<file path="src/rtl/cmd_arb_pkg.sv">
// cmd_arb_pkg: shared types and constants for the two-requester command arbiter.
// Optional feature macro used by the design: CMD_TIMEOUT_EN (wait-state abort timer).
package cmd_arb_pkg;

    typedef enum logic [2:0] {
        IDLE      = 3'd0,
        ISSUE     = 3'd1,
        WAIT_CMD  = 3'd2,
        WAIT_RESP = 3'd3,
        DONE      = 3'd4
    } arb_state_t;

    // Response byte reported to the requester when a wait state aborts.
    localparam logic [7:0] TIMEOUT_RESP = 8'hEE;

    // A lone requester wins outright; on a tie the one not served last wins.
    function automatic logic pick_winner(input logic [1:0] req, input logic last_gnt);
        if (req == 2'b11) return ~last_gnt;
        return req[1];
    endfunction

endpackage

</file>
<file path="src/rtl/cmd_timer.sv">
// cmd_timer: wait-state cycle counter for cmd_arbiter.
// Only present when CMD_TIMEOUT_EN is defined; without it the file is empty so
// no stray counter module exists in the default build.
`ifdef CMD_TIMEOUT_EN
module cmd_timer
    import cmd_arb_pkg::*;
#(
    parameter logic [19:0] TIMEOUT_CYCLES = 20'd1_000_000
) (
    input  logic clk,
    input  logic rst_n,
    input  logic clr,
    input  logic en,
    output logic expired
);

    logic [19:0] cnt;

    // Clear wins over count so entry into a wait state always starts from zero.
    always_ff @(posedge clk or negedge rst_n) begin
        if (!rst_n) begin
            cnt <= '0;
        end else if (clr) begin
            cnt <= '0;
        end else if (en) begin
            cnt <= cnt + 20'd1;
        end
    end

    // Counter value k marks the (k+1)-th cycle in the wait state.
    assign expired = en && (cnt == TIMEOUT_CYCLES - 20'd1);

endmodule
`endif

</file>
<file path="src/rtl/cmd_arbiter.sv">
// cmd_arbiter: round-robin arbiter sharing one command master between two
// requesters. One transaction: latch command, strobe send, wait for the master
// to finish sending, wait for the response byte, report done to the winner.
// Optional feature macro: CMD_TIMEOUT_EN (abort a wait state after
// TIMEOUT_CYCLES cycles, report resp_out=TIMEOUT_RESP with timeout=1).
module cmd_arbiter
    import cmd_arb_pkg::*;
#(
    parameter logic [19:0] TIMEOUT_CYCLES = 20'd1_000_000
) (
    input  logic        clk,
    input  logic        rst_n,
    input  logic [1:0]  req,
    input  logic [15:0] cmd0,
    input  logic [15:0] cmd1,
    output logic [1:0]  done,
    output logic [7:0]  resp_out,
    output logic        timeout,
    output logic        busy,
    output logic        snd_cmd,
    output logic [15:0] cmd,
    input  logic        cmd_cmplt,
    input  logic        resp_cmplt,
    input  logic [7:0]  resp,
    output logic        clr_rdy
);

    arb_state_t state, nxt_state;
    logic       gnt;
    logic       last_gnt;
    logic       win;
    logic       tmr_exp;

    assign win = pick_winner(req, last_gnt);

`ifdef CMD_TIMEOUT_EN
    logic tmr_clr;
    logic tmr_en;
    logic to_flg;

    // Restart on entry to either wait state; count while in one.
    assign tmr_clr = (state == ISSUE) || (state == WAIT_CMD && cmd_cmplt);
    assign tmr_en  = (state == WAIT_CMD) || (state == WAIT_RESP);

    cmd_timer #(
        .TIMEOUT_CYCLES(TIMEOUT_CYCLES)
    ) u_timer (
        .clk     (clk),
        .rst_n   (rst_n),
        .clr     (tmr_clr),
        .en      (tmr_en),
        .expired (tmr_exp)
    );
`else
    // No timer: wait states never expire. The parameter is kept in the
    // interface so both builds share one instantiation signature.
    logic unused_timeout_cfg;
    assign unused_timeout_cfg = ^TIMEOUT_CYCLES;
    assign tmr_exp            = 1'b0;
`endif

    // State register.
    always_ff @(posedge clk or negedge rst_n) begin
        if (!rst_n) state <= IDLE;
        else        state <= nxt_state;
    end

    // Next-state: exit events take priority over timer expiry.
    always_comb begin
        nxt_state = state;
        case (state)
            IDLE:      if (req != 2'b00) nxt_state = ISSUE;
            ISSUE:     nxt_state = WAIT_CMD;
            WAIT_CMD: begin
                if (cmd_cmplt)    nxt_state = WAIT_RESP;
                else if (tmr_exp) nxt_state = DONE;
            end
            WAIT_RESP: begin
                if (resp_cmplt)   nxt_state = DONE;
                else if (tmr_exp) nxt_state = DONE;
            end
            DONE:      nxt_state = IDLE;
            default:   nxt_state = IDLE;
        endcase
    end

    // Outputs decoded from state. clr_rdy is held low during reset even if the
    // master still shows a byte. A byte seen in WAIT_CMD is left alone: it is
    // level-held and gets serviced once WAIT_RESP is reached.
    always_comb begin
        done    = 2'b00;
        snd_cmd = 1'b0;
        busy    = 1'b1;
        clr_rdy = 1'b0;
        timeout = 1'b0;
        case (state)
            IDLE: begin
                busy    = 1'b0;
                clr_rdy = resp_cmplt & rst_n;   // discard a stale byte
            end
            ISSUE:     snd_cmd = 1'b1;
            WAIT_RESP: clr_rdy = resp_cmplt;
            DONE: begin
                done[gnt] = 1'b1;
`ifdef CMD_TIMEOUT_EN
                timeout   = to_flg;
`endif
            end
            default: ;
        endcase
    end

    // Transaction datapath: grant/command latch on leaving IDLE, response
    // capture (or abort code) on leaving a wait state, history on DONE.
    always_ff @(posedge clk or negedge rst_n) begin
        if (!rst_n) begin
            cmd      <= '0;
            resp_out <= '0;
            gnt      <= 1'b0;
            last_gnt <= 1'b1;
`ifdef CMD_TIMEOUT_EN
            to_flg   <= 1'b0;
`endif
        end else begin
            case (state)
                IDLE: begin
                    if (req != 2'b00) begin
                        gnt <= win;
                        cmd <= win ? cmd1 : cmd0;
`ifdef CMD_TIMEOUT_EN
                        to_flg <= 1'b0;
`endif
                    end
                end
                WAIT_CMD: begin
                    if (!cmd_cmplt && tmr_exp) begin
                        resp_out <= TIMEOUT_RESP;
`ifdef CMD_TIMEOUT_EN
                        to_flg   <= 1'b1;
`endif
                    end
                end
                WAIT_RESP: begin
                    if (resp_cmplt) begin
                        resp_out <= resp;
                    end else if (tmr_exp) begin
                        resp_out <= TIMEOUT_RESP;
`ifdef CMD_TIMEOUT_EN
                        to_flg   <= 1'b1;
`endif
                    end
                end
                DONE:    last_gnt <= gnt;
                default: ;
            endcase
        end
    end

endmodule

</file>
<file path="config.mk">
export PLATFORM = asap7
export DESIGN_NAME = cmd_arbiter
export DESIGN_NICKNAME = d
export VERILOG_FILES = /design/src/rtl/cmd_arb_pkg.sv /design/src/rtl/cmd_timer.sv /design/src/rtl/cmd_arbiter.sv
export SDC_FILE = /design/constraint.sdc
export NUM_CORES = 1
export LEC_CHECK = 0
export BUFFER_PORTS_ARGS = -buffer_cell BUFx2_ASAP7_75t_R
export CAP_MARGIN = 20
export CORE_UTILIZATION = 30
export CORNER = BC
export DETAILED_ROUTE_END_ITERATION = 10
export PLACE_DENSITY = 0.66
export SYNTH_ARGS = -nofsm -noshare
export SYNTH_HDL_FRONTEND = slang
export SYNTH_SLANG_ARGS = --single-unit
</file>
<file path="constraint.sdc">
# times in ps, capacitances in fF
create_clock -name clk -period 249 [get_ports clk]
set_input_delay 49.8 -clock clk [delete_from_list [all_inputs] [get_ports clk]]
set_output_delay 49.8 -clock clk [all_outputs]
set_load 0.5 [all_outputs]
</file>
==> results by group, run 1 <==
Outcome
  • Status: finished, final reports clean

STA
  • Final clock skew: 2.69 ps
  • Count of final hold-check violations: 0
  • Crit share post-route: 0.903
  • Worst slew margin: 0.713
  • FMAX: 4450 MHz
  • Tmin final: roughly 220 ps
  • Fin Setup TNS: 0 ps
  • Setup violators final: 0
  • RSZ-0062 raised after global routing: no
  • Worst-Margin Slew: just over 90 ps
  • Max Slew Vio Count: 0

Synth
  • Cell Area, Synth: 23.9 um^2
  • Mapped Cells: 173
  • Ys Warns: 1
  • Commonest cells in the netlist: DFFASRHQNx1 (29), INVx1 (29), AO21x1 (25)
  • Cell variety after synth: 20
  • Synth area leader: DFFASRHQNx1
  • Main synth FF type: DFFASRHQNx1
  • Ys async rst share: 1.00
  • Avg Cell Area, Syn: 0.138 um^2
  • Top post-synthesis cells by area: DFFASRHQNx1 (46%), OA211x2 (9.3%), AO21x1 (9.2%)
  • Share of the synthesized area in the top cell type: 0.460
  • Register area share after synthesis: 0.460
  • #FFs+latches synth: 29

Critical path
  • Cell count of the worst reg-to-reg path: 4
  • Reg-to-reg critical path endpoint: cmd[9]
  • R2R Setup Slk: 75 ps
  • CP Buf/Inv Count: 2
  • Worst EP required: 199 ps
  • Worst-path fanout max: 5
  • Worst path max stage delay: 61 ps
  • CP max-delay cell: DFFASRHQNx1
  • FF-to-FF Start: state[2]
  • Crit end category: primary output
  • Crit Path Class: reg2out
  • CP Cell Sequence: INVx1, AND4x1, OR2x2, BUFx2
  • CP startpoint kind: flip-flop
  • Data arrival at the endpoint of the critical path: 175 ps
  • Largest delay contributor family on the critical path: flip-flops

Power and ir drop
  • Leakage: 0.0145 uW
  • Final Power: approximately 960 uW
  • Pwr dens: 30,100 nW/um^2
  • Worst vdd ir: 5.02 mV

Clock tree
  • Clock slew at reported path FFs: 19 ps
  • CTS Hold Bufs: 0
  • CTS Buf Count: 5
  • Root buffer cell: BUFx2
  • H-Tree Depth: 2
  • Skew-Pair Late Insertion Delay: between 30 and 40 ps
  • Post-cts resize count: 0
  • CTS tree: done
  • CTS Sinks: 29
  • Setup repair bufs after CTS: 0
  • Maximum clock path buffer count: 2

Route
  • Drc violations: 0
  • DRT antenna net count: 0
  • Drt initial violations: 53
  • DR vias/cell: 5.46
  • Routed WL: 544 um
  • First drt pass iteration count: 4
  • DR vias: 1,850
  • WL per Instance: 1.60 um

Floorplanning
  • FP Rows: 32
  • Boundary pin count: 76
  • Die area: roughly 120 um^2
  • Die Ht: 10.9 um
  • Core Footprint: 76.5 um^2
  • Initial core utilization: 0.312
  • Overall die width: 10.9 um

Place
  • Placed Area: 31.2 um^2
  • Dpl cells: 331
  • Routability cong.: 0.529
  • Hpwl dp: 418 um
  • Port bufs: 74

Hold path
  • Min-Delay Endpoint: resp_out[1]
  • Hold depth: 2
  • Min-delay src: resp[1]
  • Hold Crit Class: in2reg

Global routing
  • Tot GR Track Use: 0.0568
  • First-pass GRT wire length: 863 um
  • Pin count of the biggest net entering global routing: 30
  • Grt total ovfl: 0
  • Number of global-route vias before repair: between 1,500 and 2,000

Cells and area
  • Area of the multi-input gates: 9.80 um^2
  • Layout fillers: about 430
  • Seq. cell area: 11.0 um^2
  • Area Overhead vs Synth: 32.9%
  • Fin cells: ~340
  • Share of cells above drive strength 1: 0.462
  • Design area: between 30 and 40 um^2
  • Final layout net count: 320
  • Ant. Diodes: 0

Run
  • Max_cap viols: 0
## registers in the layout (all words and copies together), names as in the netlist
| name | flops |
|---|---|
| last_gnt | 1 |
| resp_out | 8 |
| gnt | 1 |
| state | 3 |
| cmd | 16 |
## power breakdown
group	internal [uW]	total, uW	switching (uW)
Sequential	309	388	78.3
Combinational	271	468	197
Clock	42.2	100	58.1
Total	622	956	334
## per-layer routing
layer  global-route usage  routed length (um)  up-vias
M7                      0                   0        -
M6                      0                   0        0
M5                 0.0376                  53        0
M4                 0.0196                  37       56
M3                 0.0991                 237      108
M2                  0.126                 215      952
M1                      -                   -      734
## placed cells by master, fill, tap and decap left out, drive strengths merged
master	instances
NAND2	19
OR2	2
AND4	1
AO21	25
TIEHI	29
DFFASRHQN	29
OA211	19
AND3	1
AOI21	1
BUF	88
OA21	17
INV	29
TIELO	1
NAND3	1
OAI21	2
NOR2	10
AND5	1
## logic make-up after synthesis
kind of cell	Yosys count	synth area share
and+or+nand+nor	35	0.139
AOI/OAI and AO/OA	64	0.272
DFF	29	0.460
other	2	0.00366
buffers and inverters	43	0.126
## through the flow
| stage | hold slack [ps] | setup WS (ps) | utilization |
|---|---|---|---|
| after floorplan | 24.0 | 51.0 | - |
| after global placement | 48.0 | 65.2 | 0.407 |
| after detailed placement | 47.9 | 63.9 | 0.407 |
| after CTS | 23.2 | 22.6 | 0.415 |
| after global routing | 22.5 | 15.8 | 0.415 |
| final | 25.1 | 24.1 | 0.415 |
## worst reg2reg max path, stage delays in order, from the launching register on
cell	delay, ps
DFFASRHQNx1	62
NAND3x2	23
AO21x1	17
BUFx3	31
OA21x2	28
## how the worst max path moves through the flow
| stage | endpoint | slack [ps] | cells after the start | startpoint |
|---|---|---|---|---|
| 6_report | clr_rdy | 24 | 4 | state[0] |
| 3_3_place_gp | cmd[8] | 65 | 5 | req[0] |
| 4_1_cts | clr_rdy | 23 | 4 | state[0] |
| 3_5_place_dp | cmd[13] | 64 | 6 | req[0] |
| 2_1_floorplan | clr_rdy | 51 | 5 | state[0] |
| 5_1_grt | clr_rdy | 16 | 4 | state[0] |
## area by class of cell
class                      instances  share of cell area
sequential                        29               0.346
multi-input combinational         99               0.309
inverter                          29              0.0400
clock buffer                       8              0.0184
tie                               30              0.0413
timing repair buffer              80               0.186
tap                               64              0.0588
Power figures use the tool's default switching activity.
==> run 2, diff against run 1 <==
Settings changed: PLACE_DENSITY 0.66 to 0.68.
Clock period 249 ps to 190 ps, I/O delays scaled along.
==> results by group, run 2 (synthesized netlist as in run 1, its figures left out) <==
Outcome
  • Status: complete, but fails checks
  • Failing checks: setup timing

Route
  • M2 WL: 215 um (unchanged)
  • First drt pass iteration count: 3 (-1)
  • Routed WL: 539 um (-0.92%)
  • DR vias: 1,926 (+4.1%)
  • DRT antenna net count: 0 (unchanged)
  • WL per Instance: 1.54 um (-4.0%)
  • DR vias/cell: 5.50 (+0.84%)
  • M3 WL post-DR: 233 um (-1.7%)
  • Drt initial violations: 71 (+34%)
  • Drc violations: 0 (unchanged)
  • M4 WL: 38 um (+2.7%)
  • Highest metal used: M5

STA
  • Final clock skew: 2.97 ps (+0.280 ps)
  • Max Slew Vio Count: 0 (unchanged)
  • Worst slew margin: 0.779 (+0.0662)
  • Setup ws final: -5.97 ps (-30.1 ps)
  • Worst-Margin Slew: 70.7 ps (-21.2 ps)
  • Tmin final: 196 ps
  • RSZ-0062 raised after global routing: yes
  • Crit share post-route: 1.03
  • Count of final hold-check violations: 0 (unchanged)
  • Setup violators final: 3 (+3)
  • FMAX: 5100 MHz

Global routing
  • Pin count of the biggest net entering global routing: 30 (unchanged)
  • First-pass GRT wire length: 882 um (+2.2%)
  • Number of global-route vias before repair: 1,882 (+4.1%)
  • Tot GR Track Use: 0.0574 (+0.000653)
  • Grt total ovfl: 0 (unchanged)

Clock tree
  • CTS Sinks: 29 (unchanged)
  • CTS Hold Bufs: 0 (unchanged)
  • CTS Buf Count: 5 (unchanged)
  • Skew-Pair Late Insertion Delay: 36 ps (about the same)
  • Root buffer cell: BUFx2
  • H-Tree Depth: 2 (unchanged)
  • Maximum clock path buffer count: 2 (unchanged)
  • Clock slew at reported path FFs: 22 ps (+2 ps)
  • CTS tree: done

Floorplanning
  • Die Ht: 10.9 um (unchanged)
  • Initial core utilization: 0.312 (unchanged)
  • Core Footprint: 76.5 um^2 (unchanged)
  • Boundary pin count: 76 (unchanged)
  • Die area: 119 um^2 (unchanged)
  • FP Rows: 32 (unchanged)
  • Overall die width: 10.9 um (unchanged)

Critical path
  • Crit path depth: 4 (unchanged)
  • Cell count of the worst reg-to-reg path: 6 (+2)
  • Worst path max stage delay: 55 ps (-5 ps)
  • Worst-path fanout max: 4 (-1)
  • CP startpoint: state[0]
  • CP startpoint kind: flip-flop
  • Data arrival at the endpoint of the critical path: 158 ps (-17 ps)
  • CP max-delay cell: DFFASRHQNx1
  • Largest delay contributor family on the critical path: flip-flops
  • Worst EP required: 152 ps (-47 ps)
  • FF-to-FF Start: state[1]
  • Reg-to-reg critical path endpoint: cmd[8]
  • Crit Path Class: reg2out
  • CP Cell Sequence: INVx2, AND4x1, OR2x2, BUFx3
  • R2R Setup Slk: 12 ps (-63 ps)
  • CP Buf/Inv Count: 2 (unchanged)
  • CP Capture Point: clr_rdy
  • Crit end category: primary output

Cells and area
  • Most frequent cells in the layout: BUFx2 (77), DFFASRHQNx1 (29), TIEHIx1 (29)
  • Area Overhead vs Synth: 37.6%
  • Final layout net count: 331 (+3.4%)
  • Largest regs: cmd: 16 flops, resp_out: 8 flops, state: 3 flops
  • Fin cells: 350 (+3.2%)
  • Commonest non-fill, non-tap cell in the layout: BUFx2
  • Layout fillers: 426 (-0.47%)
  • Most flops, register: cmd
  • Area of the multi-input gates: 9.80 um^2 (unchanged)
  • Ant. Diodes: 0 (unchanged)
  • Seq. cell area: 11.0 um^2 (unchanged)
  • Share of cells above drive strength 1: 0.486 (+0.0242)
  • Max reg flops: 16 (unchanged)

Power and ir drop
  • Psw: 450 uW (+35%)
  • Clock Power Share: 0.114 (+0.009)
  • Pwr dens: 39,700 nW/um^2 (+32%)
  • Leakage: 0.0157 uW (+8.0%)
  • Final Power: 1310 uW (+37%)
  • Sw Share: 0.345 (-0.00438)
  • Internal Power: 856 uW (+38%)
  • Reg power frac: 0.382 (-0.024)
  • Combinational group share of total power: 0.503 (+0.014)
  • Worst vdd ir: 5.73 mV (+14%)

Place
  • Setup slack at placement: 18.3 ps (-45.6 ps)
  • Routability cong.: 0.503 (-4.9%)
  • Dpl cells: 336 (+1.5%)
  • Port bufs: 74 (unchanged)
  • Hpwl dp: 414 um (-0.91%)

Run
  • Max_cap viols: 0 (unchanged)

Hold path
  • Hold Crit Class: in2reg
-- run 2: through the flow --
stage	hold WS (ps)	area (um^2)	util	setup TNS, ps
6_report	11.6	32.9	0.429	-9.85
5_1_grt	8.94	32.9	0.429	-31.2
4_1_cts	10.0	32.8	0.428	-12.6
3_5_place_dp	48.0	31.6	0.413	0
3_3_place_gp	47.8	31.6	0.413	0
2_1_floorplan	12.2	25.1	-	0
-- run 2: repair_timing --
item                       4_1_cts  5_1_grt
setup buffers                    5        1
resized for setup                4        0
pin swaps                        2        1
setup endpoints to repair        4        3
hold endpoints to repair         0        0
-- run 2: power groups by stage --
stage / sequential, uW / clock [uW] / combinational, uW
after floorplan: 495 / 0 / 508
after detailed placement: 517 / 0 / 628
after global placement: 515 / 0 / 623
after global routing: 508 / 160 / 695
final: 499 / 149 / 657
after CTS: 500 / 154 / 663
-- run 2: worst min-delay path by stage --
stage                        from           to  slack [ps]  depth (start not counted)
final                     resp[4]  resp_out[4]          12                          2
after global routing      resp[5]  resp_out[5]           9                          2
after CTS                 resp[4]  resp_out[4]          10                          2
after detailed placement   cmd[7]       cmd[7]          48                          2
after global placement    cmd[12]      cmd[12]          48                          2
after floorplan             rst_n     last_gnt          12                          0
-- run 2: cell type report --
type                    count  share of cell area
flip-flops and latches     29               0.335
well taps                  64              0.0568
clock inverters             1             0.00222
repair buffers             91               0.211
tie cells                  30              0.0399
clock buffers               7              0.0186
multi-input cells          99               0.298
inverters                  29              0.0390
-- run 2: routing by layer --
metal / global-route usage / vias up
M7: 0 / -
M5: 0.0352 / 0
M4: 0.0186 / 52
M6: 0 / 0
M2: 0.132 / 1004
M3: 0.0998 / 114
M1: - / 756
==> run 3, diff against run 2 <==
Settings changed: PLACE_DENSITY 0.68 to 0.66.
Clock period 190 ps to 200 ps, I/O delays scaled along.
==> results by group, run 3 (synthesized netlist as in run 1, its figures left out) <==
STA
  • FMAX: ~5100 MHz
  • Max Slew Vio Count: 0 (unchanged)
  • Worst slew margin: 0.784 (+0.00501)
  • Worst-Margin Slew: 69.1 ps (-1.60 ps)
  • Setup ws final: 2.94 ps (+8.92 ps)
  • Final clock skew: 3.65 ps (+0.683 ps)
  • Count of final hold-check violations: 0 (unchanged)
  • Setup violators final: 0 (-3)
  • RSZ-0062 raised after global routing: yes
  • Fin Setup TNS: 0 ps (+9.85 ps)
  • Crit share post-route: 0.985
  • Tmin final: about 200 ps

Cells and area
  • Ant. Diodes: 0 (unchanged)
  • Final layout net count: 330 (-0.30%)
  • Commonest non-fill, non-tap cell in the layout: BUFx2
  • Most frequent cells in the layout: BUFx2 (77), INVx1 (29), DFFASRHQNx1 (29), TIEHIx1 (29), AO21x1 (25)
  • Max reg flops: 16 (unchanged)
  • Share of cells above drive strength 1: 0.481 (-0.00531)
  • Area Overhead vs Synth: 39.1%
  • Most flops, register: cmd
  • Final design utilization: 0.434 (+0.00457)
  • Largest regs: cmd: 16 flops, resp_out: 8 flops, state: 3 flops

Floorplanning
  • Core Footprint: 76.5 um^2 (unchanged)
  • Initial core utilization: 0.312 (unchanged)
  • Overall die width: 10.9 um (unchanged)
  • FP Rows: 32 (unchanged)
  • Boundary pin count: 76 (unchanged)
  • Die Ht: 10.9 um (unchanged)
  • Die area: 119 um^2 (unchanged)

Critical path
  • Cell count of the worst reg-to-reg path: 7 (+1)
  • FF-to-FF Start: state[1]
  • Worst-path fanout max: 4 (unchanged)
  • CP max-delay cell: DFFASRHQNx1
  • Data arrival at the endpoint of the critical path: 157 ps (about the same)
  • Worst path max stage delay: 48 ps (-7 ps)
  • Crit Path Class: reg2out
  • Worst EP required: 160 ps (+8 ps)
  • CP startpoint kind: flip-flop
  • R2R Setup Slk: 12 ps (about the same)
  • Reg-to-reg critical path endpoint: cmd[15]
  • Crit end category: primary output
  • CP Cell Sequence: BUFx6f, NAND2x1, OR2x2, NOR2x1, BUFx3

Global routing
  • Tot GR Track Use: 0.0575 (+0.000104)
  • Grt total ovfl: 0 (unchanged)
  • Number of global-route vias before repair: 1,988 (+5.6%)
  • Pin count of the biggest net entering global routing: 30 (unchanged)
  • First-pass GRT wire length: 878 um (-0.45%)

Route
  • WL per Instance: 1.59 um (+3.3%)
  • Routed WL: 555 um (+3.0%)
  • Drt initial violations: 60 (-15%)
  • Drc violations: 0 (unchanged)
  • First drt pass iteration count: 2 (-1)
  • DRT antenna net count: 0 (unchanged)
  • DR vias: 1,918 (-0.42%)
  • DR vias/cell: 5.50 (-0.13%)

Power and ir drop
  • Pwr dens: 39,200 nW/um^2 (-1.5%)
  • Internal Power: 869 uW (+1.5%)
  • Psw: 432 uW (-4.1%)
  • Clock Power Share: 0.146 (+0.032)
  • Combinational group share of total power: 0.495 (-0.008)
  • Worst vdd ir: 8.54 mV (+49%)
  • Leakage: 0.0162 uW (+3.1%)
  • Sw Share: 0.332 (-0.0127)
  • Reg power frac: 0.360 (-0.022)

Hold path
  • Hold Crit Class: in2reg
  • Min-delay src: resp[5]
  • Min-Delay Endpoint: resp_out[5]
  • Hold depth: 2 (unchanged)

Clock tree
  • CTS Hold Bufs: 0 (unchanged)
  • Root buffer cell: BUFx2
  • H-Tree Depth: 2 (unchanged)
  • Maximum clock path buffer count: 2 (unchanged)
  • Clock slew at reported path FFs: 22 ps (about the same)
  • CTS tree: done
  • CTS Sinks: 29 (unchanged)
  • CTS Buf Count: 5 (unchanged)
  • Skew-Pair Late Insertion Delay: 37 ps (about the same)

Place
  • Port bufs: 74 (unchanged)
  • Routability cong.: 0.517 (+2.9%)
  • Hpwl dp: 424 um (+2.4%)
  • Setup slack at placement: 27.0 ps (+8.70 ps)

Run
  • Max_cap viols: 0 (unchanged)

Outcome
  • Status: finished, final reports clean
## run 3: changes by cell type in the layout (fill, tap and decap cells not counted), sizes merged
cell	delta
INV	-1
## run 3: power by group through the flow
stage | combinational [uW] | sequential [uW] | clock (uW)
floorplan | 482 | 471 | 0
global placement | 589 | 489 | 0
detailed placement | 593 | 490 | 0
CTS | 639 | 470 | 193
global route | 679 | 475 | 200
finish | 643 | 468 | 189
## run 3: worst max path at each step
stage / startpoint / end / slack [ps] / cells past startpoint
6_report: state[0] / done[0] / 3 / 5
5_1_grt: state[1] / clr_rdy / -4 / 4
4_1_cts: state[1] / clr_rdy / 0.07 / 4
3_5_place_dp: state[0] / clr_rdy / 27 / 4
3_3_place_gp: state[0] / clr_rdy / 28 / 4
2_1_floorplan: state[0] / clr_rdy / 12 / 5
## run 3: stage by stage
stage | instance area (um^2) | hold slack (ps) | instances | power (uW)
2_1_floorplan | 25.1 | 14.2 | 201 | 953
5_1_grt | 33.2 | 10.8 | 349 | 1350
3_3_place_gp | 31.4 | 48.1 | 333 | 1080
6_report | 33.2 | 13.4 | 349 | 1300
3_5_place_dp | 31.4 | 48.0 | 333 | 1080
4_1_cts | 33.0 | 12.5 | 347 | 1300
## run 3: critical path, delay by kind of cell, from the launching register on
kind          cells  cell delay, ps
flops             1              48
simple gates      3              39
buf+inv           2              32
## run 3: per-layer routing
metal  up-vias  share of wire  routed length [um]  track usage
M1         754              -                   -            -
M6           0              0                   0            0
M5           0           0.10                  58       0.0421
M7           -              0                   0            0
M3         108           0.46                 254        0.108
M4          56          0.067                  37       0.0206
M2        1000           0.37                 204        0.114
## run 3: cell type report
| cell class | instances | area [um^2] |
|---|---|---|
| clock buffer | 8 | 0.948 |
| fill | 426 | 43.3 |
| inverter | 29 | 1.27 |
| multi-input combinational | 99 | 9.80 |
| sequential | 29 | 11.0 |
| tap | 64 | 1.87 |
| tie | 30 | 1.31 |
| timing repair buffer | 90 | 7.03 |
## run 3: timing repair
item,4_1_cts,5_1_grt
endpoints found under the hold margin,0,0
resized for setup,0,3
setup endpoints to repair,3,3
pin swaps,3,1
setup buffers,6,2
cloned,0,0
